[src/rtl/less_comparator.sv]
// less_comparator: registered unsigned magnitude comparator, out <= (a < b).
// METHOD selects the combinational architecture feeding the result register:
//   0 = behavioural '<', 1 = subtraction borrow-out, 2 = MSB-first ripple,
//   3 = 3-bit chunked compare with priority merge, 4 = (lt, eq) binary tree.
//   Any other value falls back to behavioural. All variants are bit-identical
//   and share the single register stage (latency 1, throughput 1/cycle).
// Optional macro LESS_COMPARATOR_SELFCHECK_EN adds a simulation-only
// cross-check of the selected architecture against behavioural '<'.
`timescale 1ns/1ps

module less_comparator #(
  parameter int WIDTH  = 12,
  parameter int METHOD = 4
) (
  input  logic             clk,
  input  logic             rst_n,
  input  logic [WIDTH-1:0] a,
  input  logic [WIDTH-1:0] b,
  output logic             out
);

  logic out_d;
  logic out_q;

  generate
    if (METHOD == 1) begin : g_sub
      // Extend both operands by one zero bit; the MSB of the difference is
      // the borrow, which is set exactly when a < b.
      logic [WIDTH:0] diff;
      assign diff  = {1'b0, a} - {1'b0, b};
      // Shifting right by WIDTH leaves only the borrow bit in position 0.
      assign out_d = |(diff >> WIDTH);

    end else if (METHOD == 2) begin : g_ripple
      // Walk from the MSB down; the first differing bit decides the result.
      always_comb begin
        logic lt_r;
        logic gt_r;
        // NOTE: blocking '=' in combinational blocks, every variable gets a
        // default before the loop so no path leaves it unassigned (no latch).
        lt_r = 1'b0;
        gt_r = 1'b0;
        for (int i = WIDTH - 1; i >= 0; i--) begin
          lt_r = lt_r | (~gt_r & ~a[i] &  b[i]);
          gt_r = gt_r | (~lt_r &  a[i] & ~b[i]);
        end
        out_d = lt_r;
      end

    end else if (METHOD == 3) begin : g_chunk
      localparam int NCH = (WIDTH + 2) / 3;
      localparam int PW  = 3 * NCH;
      // The top chunk is zero-extended when WIDTH is not a multiple of 3.
      logic [PW-1:0] a_pad;
      logic [PW-1:0] b_pad;
      assign a_pad = PW'(a);
      assign b_pad = PW'(b);

      // Compare each 3-bit chunk, then let higher chunks override lower ones.
      always_comb begin
        logic lt_m;
        lt_m = 1'b0;
        for (int k = 0; k < NCH; k++) begin
          if (a_pad[3*k +: 3] < b_pad[3*k +: 3]) begin
            lt_m = 1'b1;
          end else if (a_pad[3*k +: 3] != b_pad[3*k +: 3]) begin
            lt_m = 1'b0;
          end
        end
        out_d = lt_m;
      end

    end else if (METHOD == 4) begin : g_tree
      localparam int LEVELS = $clog2(WIDTH);
      // Reduce (lt, eq) leaf pairs level by level; node j of the next level
      // merges nodes 2j+1 (high) and 2j (low). An unpaired top node passes
      // through. Index WIDTH is a spare slot so every index stays in range.
      always_comb begin
        logic [WIDTH:0] lt_t;
        logic [WIDTH:0] eq_t;
        int             cnt;
        lt_t = {1'b0, ~a & b};
        eq_t = {1'b1, ~(a ^ b)};
        cnt  = WIDTH;
        for (int l = 0; l < LEVELS; l++) begin
          for (int j = 0; j < (WIDTH + 1) / 2; j++) begin
            if (2*j + 1 < cnt) begin
              lt_t[j] = lt_t[2*j+1] | (eq_t[2*j+1] & lt_t[2*j]);
              eq_t[j] = eq_t[2*j+1] & eq_t[2*j];
            end else if (2*j < cnt) begin
              lt_t[j] = lt_t[2*j];
              eq_t[j] = eq_t[2*j];
            end
          end
          cnt = (cnt + 1) / 2;
        end
        out_d = lt_t[0];
      end

    end else begin : g_behav
      assign out_d = (a < b);
    end
  endgenerate

  // Result register: cleared asynchronously, otherwise captures a < b.
  always_ff @(posedge clk or negedge rst_n) begin
    // NOTE: sequential state uses non-blocking '<=' so all flops update
    // together at the edge regardless of statement order.
    if (!rst_n) begin
      out_q <= 1'b0;
    end else begin
      out_q <= out_d;
    end
  end

  assign out = out_q;

`ifdef LESS_COMPARATOR_SELFCHECK_EN
  // Simulation-only cross-check of the selected architecture against '<'.
  always @(posedge clk) begin
    if (rst_n && (out_d !== (a < b))) begin
      $error("less_comparator METHOD=%0d: a=%h b=%h method_result=%b expected=%b",
             METHOD, a, b, out_d, (a < b));
    end
  end
`endif

endmodule

[config.mk]
export PLATFORM = ihp-sg13g2
export DESIGN_NAME = less_comparator
export DESIGN_NICKNAME = d
export VERILOG_FILES = /design/src/rtl/less_comparator.sv
export SDC_FILE = /design/constraint.sdc
export NUM_CORES = 1
export LEC_CHECK = 0
export BUFFER_PORTS_ARGS = -buffer_cell sg13g2_buf_2
export CAP_MARGIN = 5
export CORE_AREA = 24 24 87 90
export CTS_BUF_LIST = sg13g2_buf_16
export CTS_CLUSTER_DIAMETER = 120
export CTS_CLUSTER_SIZE = 7
export DETAILED_ROUTE_END_ITERATION = 8
export DIE_AREA = 0 0 111 114
export PLACE_DENSITY = 0.3
export REMOVE_ABC_BUFFERS = 1
export SLEW_MARGIN = 0
export SYNTH_ARGS = -nofsm -noshare
export SYNTH_HDL_FRONTEND = slang
export SYNTH_SLANG_ARGS = --single-unit
export TNS_END_PERCENT = 100
[constraint.sdc]
create_clock -name clk -period 1 [get_ports clk]
set_clock_uncertainty 0.2 [all_clocks]
set_input_delay 0.05 -clock clk [delete_from_list [all_inputs] [get_ports clk]]
set_output_delay 0.05 -clock clk [all_outputs]
set_load 0.01 [all_outputs]
==> metrics.md, run 1 <==
| Metric | Value |
|---|---|
| Hold Violations, Final | `0` |
| TAP cells | `0` |
| MaxCap Viol Count | `0` |
| Post-DP Area | `722 um^2` |
| RSZ-0062 raised after global routing | `yes` |
| DP HPWL | `1500 um` |
| I/O Buffers | `26` |
| Layout Nets | `106` |
| Leakage power | `190 nW` |
| Number of antenna violations at the first check in global routing | `0` |
| Syn Std Cell Area | `443 um^2` |
| Pins over their fanout limit | `0` |
| Vias in the first global route | `433` |
| F_max | `979 MHz` |
| Global route overflow | `0` |
| CP Cell Sequence | `buf_2 -> nor2b_1 -> a221oi_1 -> o21ai_1 -> a21o_1 -> a221oi_1` |
| Seq pwr | `0.0612 mW` |
| Library cells used by synthesis | `14` |
| Die area | `12700 um^2` |
| Setup ws final | `-0.0209 ns` |
| Total power | `0.165 mW` |
| Synthesized netlist cell count | `46` |
| CP Class | `in2reg` |
| Largest net degree at the start of global routing | `4` |
| Die H | `114 um` |
| Share of layout cells above drive strength 1 | `0.346` |
| Pwr top | `combinational logic` |
| Starting Density | `0.116` |
| Worst Path Required | `0.66 ns` |
| Combinational Power Share | `0.629` |
| Syn-to-layout area delta | `73.8%` |
| Non-Filler Instances | `78` |
| Most common cell on crit path | `a221oi_1` |
| Routed Antenna Nets | `0` |
| Pwr/cell area | `215 nW/um^2` |
| Arrival @ worst endpoint | `0.68 ns` |
| Worst hold path type | `in2async` |
| Top layer in use | `Metal3` |
| Max FO, Critical Path | `2` |
| # setup viols final | `1` |
| Total GRT Usage | `0.0171` |
| Final instance area | `769 um^2` |
| Max Slew Vio Count | `0` |
| Failing checks | `negative setup slack` |
| P_sw | `0.0414 mW` |
| Slowest stage delay, CP | `0.18 ns` |
| Post-synthesis register bit count | `1` |
| DRT Pass-1 Iters | `2` |
| Status | `finished with violations` |
| Peak supply drop | `0.317 mV` |
| 1st-iter DRT viols | `12` |
| Final cycle utilization of the critical path | `1.02` |
| Ys Warns | `1` |
| I/O pins | `27` |
| Die W | `111 um` |
| Placed Cells incl. Taps | `78` |
| Filler cells | `295` |
| Core Box Area | `3800 um^2` |
| Max reg flops | `1` |
| Gpl congestion | `0.497` |
| Routed Wire Length | `1590 um` |
| Wl on Metal2 | `930 um` |
| Average cell area after synthesis | `9.62 um^2` |
| Sequential share of power | `0.370` |
| CP Capture Type | `flop` |
| Via count | `373` |
| DR WL/cell | `20.4 um` |
| CP Launch Type | `input port` |
| Worst slew pin tran | `0.170 ns` |
| WL Metal4 | `0 um` |
| Setup Buffers After CTS | `0` |
| Comb. pwr | `0.104 mW` |
| Reg with most FFs | `out` |
| Metal3 routed WL | `663 um` |
| # diodes | `0` |
| Drt drc | `0` |
| Int Power | `0.124 mW` |
| First-pass GRT wire length | `2460 um` |
| Final min period | `1.02 ns` |
| Worst-path clk slew | `0 ns` |
| Sw Share | `0.251` |
| Biggest regs | `out (1)` |
| Vias/cell | `4.78` |
| Setup tns final | `-0.0209 ns` |
| Cell row count | `16` |
| Relative slew slack | `0.932` |
| Slowest library cell on the worst path | `a221oi_1` |
| Final Util | `0.202` |
| Sequential share of the synthesized area | `0.111` |
cells in the final DEF, fill, tap and decap left out:
cell type | Yosys | layout
a21o_1 | 1 | 1
a21oi_1 | 1 | 1
a221oi_1 | 3 | 3
a22oi_1 | 1 | 1
buf_1 | 0 | 6
buf_16 | 0 | 1
buf_2 | 0 | 25
dfrbpq_1 | 1 | 1
inv_1 | 8 | 8
nand2_1 | 3 | 3
nand2b_1 | 6 | 6
nand3_1 | 1 | 1
nor2_1 | 2 | 2
nor2b_1 | 8 | 8
nor3_1 | 2 | 2
nor4_2 | 0 | 1
o21ai_1 | 8 | 8
logic make-up (layout without fill, tap and decap cells):
| group | Yosys count | after routing | synth area share |
|---|---|---|---|
| AND/OR/NAND/NOR | 23 | 23 | 0.455 |
| AO/OA/AOI/OAI | 14 | 14 | 0.336 |
| buffers and inverters | 8 | 40 | 0.0984 |
| flip-flops | 1 | 1 | 0.111 |
power groups by stage:
stage / Combinational [mW] / Sequential (mW) / Clock [mW]
after floorplan: 0.0421 / 0.0625 / 0
after global placement: 0.0970 / 0.0613 / 0
after detailed placement: 0.0960 / 0.0611 / 0
after CTS: 0.103 / 0.0612 / 0
after global routing: 0.117 / 0.0615 / 0
final timing paths:
| path | slack (ns) | startpoint | endpoint | cells after the start |
|---|---|---|---|---|
| max in group asynchronous | 0.57 | rst_n | out | 1 |
| max | -0.02 | a[7] | out | 6 |
| min | 0.008 | rst_n | out | 1 |
| min in group clk | 0.08 | out | out | 1 |
through the flow:
step	hold WS [ns]	setup slack, ns
floorplan	-0.0530	0.0866
detailed placement	0.00943	-0.0573
global placement	0.0132	-0.0495
finish	0.00834	-0.0209
global route	0.0124	-0.0999
CTS	0.00943	-0.0555
synth_stat cells (all sizes together):
| library cell | count | area [um^2] |
|---|---|---|
| inv | 8 | 43.5 |
| nor2b | 8 | 72.6 |
| o21ai | 8 | 72.6 |
| nand2b | 6 | 54.4 |
| a221oi | 3 | 43.5 |
| nand2 | 3 | 21.8 |
| nor2 | 2 | 14.5 |
| nor3 | 2 | 18.1 |
| a21o | 1 | 12.7 |
| a21oi | 1 | 9.07 |
| a22oi | 1 | 10.8 |
| dfrbpq | 1 | 49.0 |
| nand3 | 1 | 9.07 |
| nor4 | 1 | 10.9 |
timing repair:
item	4_1_cts	5_1_grt
setup endpoints to repair	1	1
hold buffers	0	0
resized for setup	2	1
pin swaps	4	2
gates cloned	0	0
area by class of cell:
class | instances | area [um^2] | area share
Multi-Input combinational cell | 37 | 361 | 0.469
Sequential cell | 1 | 49.0 | 0.0637
Inverter | 8 | 43.5 | 0.0566
Timing Repair Buffer | 32 | 316 | 0.410
routing by layer:
| metal | GRT usage | up-vias |
|---|---|---|
| Metal1 | - | 222 |
| Metal2 | 0.0440 | 151 |
| Metal3 | 0.0267 | 0 |
| Metal4 | 0 | 0 |
| Metal5 | 0 | - |
critical path, delay by kind of cell:
family                 cells  cell delay, ns
AOI/OAI and AO/OA          4            0.51
and+or+nand+nor            1            0.07
buffers and inverters      1            0.06
No activity file was read; power rests on OpenSTA's default activity.
==> run 2, diff against run 1 <==
==> constraint.sdc (replaced) <==
create_clock -name clk -period 1 [get_ports clk]
set_clock_uncertainty 0.2 [all_clocks]
set_input_delay 0.2 -clock clk [delete_from_list [all_inputs] [get_ports clk]]
set_output_delay 0.2 -clock clk [all_outputs]
set_load 0.01 [all_outputs]
==> run 2 against run 1 <==
Against the previous run:
- the flow still finishes with violations (negative setup slack)
- largest cell class unchanged
- final cell count increased by 2.6%
- via count decreased by 3.5%
- sequential power about the same
- setup slack got worse by 0.17 ns
- sequential share of layout area decreased by 0.15 points
- total power increased by 1.9%
==> metrics.md, run 2 (synthesis gave the netlist of run 1 again) <==
| Metric | Value |
|---|---|
| CP Launch Type | `input port (unchanged)` |
| Largest net degree at the start of global routing | `4 (unchanged)` |
| Vias/cell | `4.50 (was 4.78)` |
| Int Power | `0.126 mW (was 0.124 mW)` |
| Worst-path clk slew | `0 ns (about the same)` |
| Combinational Power Share | `0.636 (was 0.629)` |
| Most frequent cells in the layout | `buf_2 (25), inv_1 (8), o21ai_1 (8), buf_1 (8), nor2b_1 (7) (was buf_2 (25), inv_1 (8), nor2b_1 (8), o21ai_1 (8))` |
| WL Metal4 | `0 um (unchanged)` |
| CP Cell Sequence | `buf_2 -> nor2b_1 -> a221oi_1 -> o21ai_1 -> a21o_1 -> a221oi_1 (unchanged)` |
| Crit path buf inv count | `1 (unchanged)` |
| Vias in the first global route | `431 (was 433)` |
| Worst hold path type | `in2async (unchanged)` |
| Gpl congestion | `0.497 (about the same)` |
| Most common cell after layout, fill and taps aside | `buf_2 (unchanged)` |
| Peak supply drop | `0.425 mV (was 0.317 mV)` |
| Relative slew slack | `0.931 (was 0.932)` |
| Drt drc | `0 (unchanged)` |
| I/O Buffers | `26 (unchanged)` |
| F_max | `841 MHz (was 979 MHz)` |
| RSZ-0062 raised after global routing | `yes (unchanged)` |
| Final cycle utilization of the critical path | `1.19 (was 1.02)` |
| Pwr top | `combinational logic (unchanged)` |
| Seq pwr | `0.0612 mW (about the same)` |
| # hold bufs at CTS | `0 (unchanged)` |
| I/O pins | `27 (unchanged)` |
| Total GRT Usage | `0.0182 (was 0.0171)` |
| Post-DP Area | `737 um^2 (was 722 um^2)` |
| Die area | `12700 um^2 (unchanged)` |
| Worst slew pin tran | `0.173 ns (was 0.170 ns)` |
| Setup ws final | `-0.189 ns (was -0.0209 ns)` |
| # setup viols final | `1 (unchanged)` |
| Wl on Metal2 | `1000 um (was 930 um)` |
| DR WL/cell | `21.2 um (was 20.4 um)` |
| Routed Wire Length | `1700 um (was 1590 um)` |
| Pwr/cell area | `214 nW/um^2 (was 215 nW/um^2)` |
| Failing checks | `negative setup slack (unchanged)` |
| Status | `finished with violations (unchanged)` |
| Final min period | `1.19 ns (was 1.02 ns)` |
| Pins over their fanout limit | `0 (unchanged)` |
| P_sw | `0.0427 mW (was 0.0414 mW)` |
| Slowest stage delay, CP | `0.18 ns (about the same)` |
| Via count | `360 (was 373)` |
| Metal3 routed WL | `695 um (was 663 um)` |
| Layout Nets | `108 (was 106)` |
| Core Box Area | `3800 um^2 (unchanged)` |
| Final instance area | `787 um^2 (was 769 um^2)` |
| Routed Antenna Nets | `0 (unchanged)` |
| Slowest library cell on the worst path | `a221oi_1 (unchanged)` |
| Number of antenna violations at the first check in global routing | `0 (unchanged)` |
| Sw Share | `0.253 (was 0.251)` |
| Max Slew Vio Count | `0 (unchanged)` |
| Cell row count | `16 (unchanged)` |
| 1st-iter DRT viols | `19 (was 12)` |
| # diodes | `0 (unchanged)` |
| Comb. pwr | `0.107 mW (was 0.104 mW)` |
| CP top delay family | `compound AO/OA/AOI/OAI gates (unchanged)` |
| Max FO, Critical Path | `2 (unchanged)` |
| Filler cells | `298 (was 295)` |
| MaxCap Viol Count | `0 (unchanged)` |
| Max reg flops | `1 (unchanged)` |
| Die W | `111 um (unchanged)` |
| Hold Violations, Final | `0 (unchanged)` |
| First-pass GRT wire length | `2580 um (was 2460 um)` |
| DP HPWL | `1560 um (was 1500 um)` |
| Biggest regs | `out (1) (unchanged)` |
| Global route overflow | `0 (unchanged)` |
| Share of layout cells above drive strength 1 | `0.350 (was 0.346)` |
| CP Class | `in2reg (unchanged)` |
| TAP cells | `0 (unchanged)` |
| Syn-to-layout area delta | `77.9% (was 73.8%)` |
| CP Capture Type | `flop (unchanged)` |
| Most common cell on crit path | `a221oi_1 (unchanged)` |
| Die H | `114 um (unchanged)` |
| Starting Density | `0.116 (unchanged)` |
| Setup tns final | `-0.189 ns (was -0.0209 ns)` |
| Arrival @ worst endpoint | `0.84 ns (was 0.68 ns)` |
| DRT Pass-1 Iters | `2 (unchanged)` |
| DP Worst Slack | `-0.222 ns (was -0.0573 ns)` |
| Sequential share of power | `0.363 (was 0.370)` |
| Worst Path Required | `0.65 ns (was 0.66 ns)` |
| Leakage power | `189 nW (was 190 nW)` |
| Reg with most FFs | `out (unchanged)` |
## run 2: cell types whose count changed in the layout (fill, tap and decap cells not counted), sizes merged
| cell | delta |
|---|---|
| buf | +2 |
## run 2: layout make-up
cell class	instances	area, um^2	share of cell area
Timing Repair Buffer	34	330	0.419
Sequential cell	1	49.0	0.0622
Inverter	8	43.5	0.0553
Multi-Input combinational cell	37	365	0.463
## run 2: metrics by stage
step | utilization | hold WS [ns] | power (mW) | cells
6_report | 0.207 | 0.158 | 0.168 | 80
5_1_grt | 0.207 | 0.162 | 0.184 | 80
4_1_cts | 0.203 | 0.159 | 0.166 | 80
3_5_place_dp | 0.194 | 0.159 | 0.160 | 80
3_3_place_gp | 0.194 | 0.164 | 0.160 | 80
2_1_floorplan | - | 0.0970 | 0.105 | 46
## run 2: what timing repair did
item	CTS	global route
endpoints found under the setup margin	1	1
pin swaps	4	5
hold endpoints to repair	0	0
resized for setup	2	2
setup buffers	0	0
## run 2: power by group through the flow
stage	clock, mW	combinational, mW	sequential, mW
5_1_grt	0	0.122	0.0616
4_1_cts	0	0.105	0.0612
3_5_place_dp	0	0.0984	0.0612
3_3_place_gp	0	0.0984	0.0614
2_1_floorplan	0	0.0421	0.0625
## run 2: metal layers
layer   vias to the layer above  global-route usage  part of all wire
Metal5                        -                   0                 0
Metal4                        0                   0                 0
Metal3                        0              0.0278              0.41
Metal2                      134              0.0478              0.59
Metal1                      226                   -                 -
## run 2: worst paths after layout
| check | startpoint | depth (start not counted) | end |
|---|---|---|---|
| worst min-delay path | rst_n | 1 | out |
| min in group clk | out | 1 | out |
| max in group asynchronous | rst_n | 1 | out |
| worst max-delay path | a[7] | 6 | out |
==> run 3, diff against run 2 <==
==> constraint.sdc (replaced) <==
create_clock -name clk -period 1.4 [get_ports clk]
set_clock_uncertainty 0.2 [all_clocks]
set_input_delay 0.28 -clock clk [delete_from_list [all_inputs] [get_ports clk]]
set_output_delay 0.28 -clock clk [all_outputs]
set_load 0.01 [all_outputs]
==> run 3 against run 2 <==
Against the previous run:
- the run now ends clean
- via count grew 1.7%
- first-iteration DRC count grew 74%
- critical path depth is the same
- setup slack gained 0.28 ns
- sequential cell count is the same
- final cell count shrank 10%
==> metrics.md, run 3 (synthesis gave the netlist of run 1 again) <==
| Metric | Value |
|---|---|
| Layout Nets | `100 (was 108)` |
| DR WL/cell | `22.1 um (was 21.2 um)` |
| Starting Density | `0.116 (unchanged)` |
| I/O Buffers | `26 (unchanged)` |
| Routed Antenna Nets | `0 (unchanged)` |
| Arrival @ worst endpoint | `0.96 ns (was 0.84 ns)` |
| Setup ws final | `0.0944 ns (was -0.189 ns)` |
| Final instance area | `679 um^2 (was 787 um^2)` |
| Drt drc | `0 (unchanged)` |
| Worst Path Required | `1.06 ns (was 0.65 ns)` |
| F_max | `766 MHz` |
| Reg with most FFs | `out (unchanged)` |
| Most common cell after layout, fill and taps aside | `buf_2 (unchanged)` |
| Syn-to-layout area delta | `53.3% (was 77.9%)` |
| Max reg flops | `1 (unchanged)` |
| Final Util | `0.178 (was 0.207)` |
| Vias/cell | `5.08 (was 4.50)` |
| Vias in the first global route | `378 (was 431)` |
| TAP cells | `0 (unchanged)` |
| Leakage power | `196 nW (was 189 nW)` |
| Max Slew Vio Count | `0 (unchanged)` |
| First-pass GRT wire length | `2330 um (was 2580 um)` |
| Sequential share of power | `0.399 (was 0.363)` |
| Biggest regs | `out (1) (unchanged)` |
| Combinational Power Share | `0.599 (was 0.636)` |
| Post-CTS Resized | `0 (was 2)` |
| Setup Buffers After CTS | `0 (unchanged)` |
| I/O pins | `27 (unchanged)` |
| CP Capture Type | `flop (unchanged)` |
| Worst hold path type | `in2async (unchanged)` |
| Total power | `0.109 mW (was 0.168 mW)` |
| Placed Cells incl. Taps | `72 (was 80)` |
| DP HPWL | `1500 um (was 1560 um)` |
| RSZ-0062 raised after global routing | `no (was yes)` |
| # hold bufs at CTS | `0 (unchanged)` |
| Final cycle utilization of the critical path | `0.933` |
| CP Launch Type | `input port (unchanged)` |
| Post-DP Area | `679 um^2 (was 737 um^2)` |
| Max FO, Critical Path | `3 (was 2)` |
| DRT Pass-1 Iters | `4 (was 2)` |
| CP Class | `in2reg (unchanged)` |
| Routed Wire Length | `1590 um (was 1700 um)` |
| Gpl congestion | `0.496 (was 0.497)` |
| Status | `finished clean (was finished with violations)` |
| Hold Violations, Final | `0 (unchanged)` |
| Setup tns final | `0 ns (was -0.189 ns)` |
| Total GRT Usage | `0.0162 (was 0.0182)` |
| P_sw | `0.0284 mW (was 0.0427 mW)` |
| Peak supply drop | `0.193 mV (was 0.425 mV)` |
| 1st-iter DRT viols | `33 (was 19)` |
| Pins over their fanout limit | `0 (unchanged)` |
| Seq pwr | `0.0437 mW (was 0.0612 mW)` |
| Cell row count | `16 (unchanged)` |
| Comb. pwr | `0.0655 mW (was 0.107 mW)` |
| Core Box Area | `3800 um^2 (unchanged)` |
| Global route overflow | `0 (unchanged)` |
| Non-Filler Instances | `72 (was 80)` |
| Sw Share | `0.260 (was 0.253)` |
| # setup viols final | `0 (was 1)` |
| Pwr top | `combinational logic (unchanged)` |
| Most frequent cells in the layout | `buf_2 (26), inv_1 (8), nor2b_1 (8), o21ai_1 (8), nand2b_1 (6) (was buf_2 (25), inv_1 (8), o21ai_1 (8), buf_1 (8), nor2b_1 (7))` |
| DP Worst Slack | `0.0892 ns (was -0.222 ns)` |
| Final hold slack | `0.238 ns (was 0.158 ns)` |
| Die W | `111 um (unchanged)` |
| Int Power | `0.0808 mW (was 0.126 mW)` |
| Die area | `12700 um^2 (unchanged)` |
| Pwr/cell area | `161 nW/um^2 (was 214 nW/um^2)` |
| Share of layout cells above drive strength 1 | `0.361 (was 0.350)` |
| Largest net degree at the start of global routing | `5 (was 4)` |
| MaxCap Viol Count | `0 (unchanged)` |
| Final min period | `1.31 ns` |
| Via count | `366 (was 360)` |
| Die H | `114 um (unchanged)` |
| Worst-path clk slew | `0 ns (about the same)` |
| Relative slew slack | `0.923 (was 0.931)` |
| Worst slew pin tran | `0.192 ns (was 0.173 ns)` |
| # diodes | `0 (unchanged)` |
| Number of antenna violations at the first check in global routing | `0 (unchanged)` |
-- run 3: cell count changes in the layout (fill, tap and decap cells not counted), sizes merged --
cell / before / now
buf: 34 / 26
-- run 3: final cells by class --
type                       count  area (um^2)
multi-input combinational     37          350
timing repair buffer          26          236
fill                         290         3120
inverter                       8         43.5
sequential                     1         49.0
-- run 3: routing by layer --
metal   routed length [um]  vias to the layer above  global-route usage  share of wire
Metal1                   -                      209                   -              -
Metal3                 668                        6              0.0264           0.42
Metal4                  10                        0                   0         0.0063
Metal2                 912                      151              0.0401           0.57
Metal5                   0                        -                   0              0
-- run 3: path summary, 6_finish.rpt --
kind | depth (start not counted) | endpoint | slack, ns | start
max | 6 | out | 0.09 | a[8]
min | 1 | out | 0.24 | rst_n
max in group asynchronous | 1 | out | 0.74 | rst_n
min in group clk | 3 | out | 0.28 | b[11]
-- run 3: power by group through the flow --
stage	clock (mW)	sequential (mW)	combinational, mW
5_1_grt	0	0.0440	0.0727
4_1_cts	0	0.0437	0.0657
3_5_place_dp	0	0.0436	0.0655
3_3_place_gp	0	0.0437	0.0659
2_1_floorplan	0	0.0447	0.0301
-- run 3: worst max-delay path, stage by stage --
cell      delay [ns]
buf_2           0.07
nand2b_1        0.08
a221oi_1        0.19
o21ai_1         0.09
a21o_1          0.13
a221oi_1        0.13
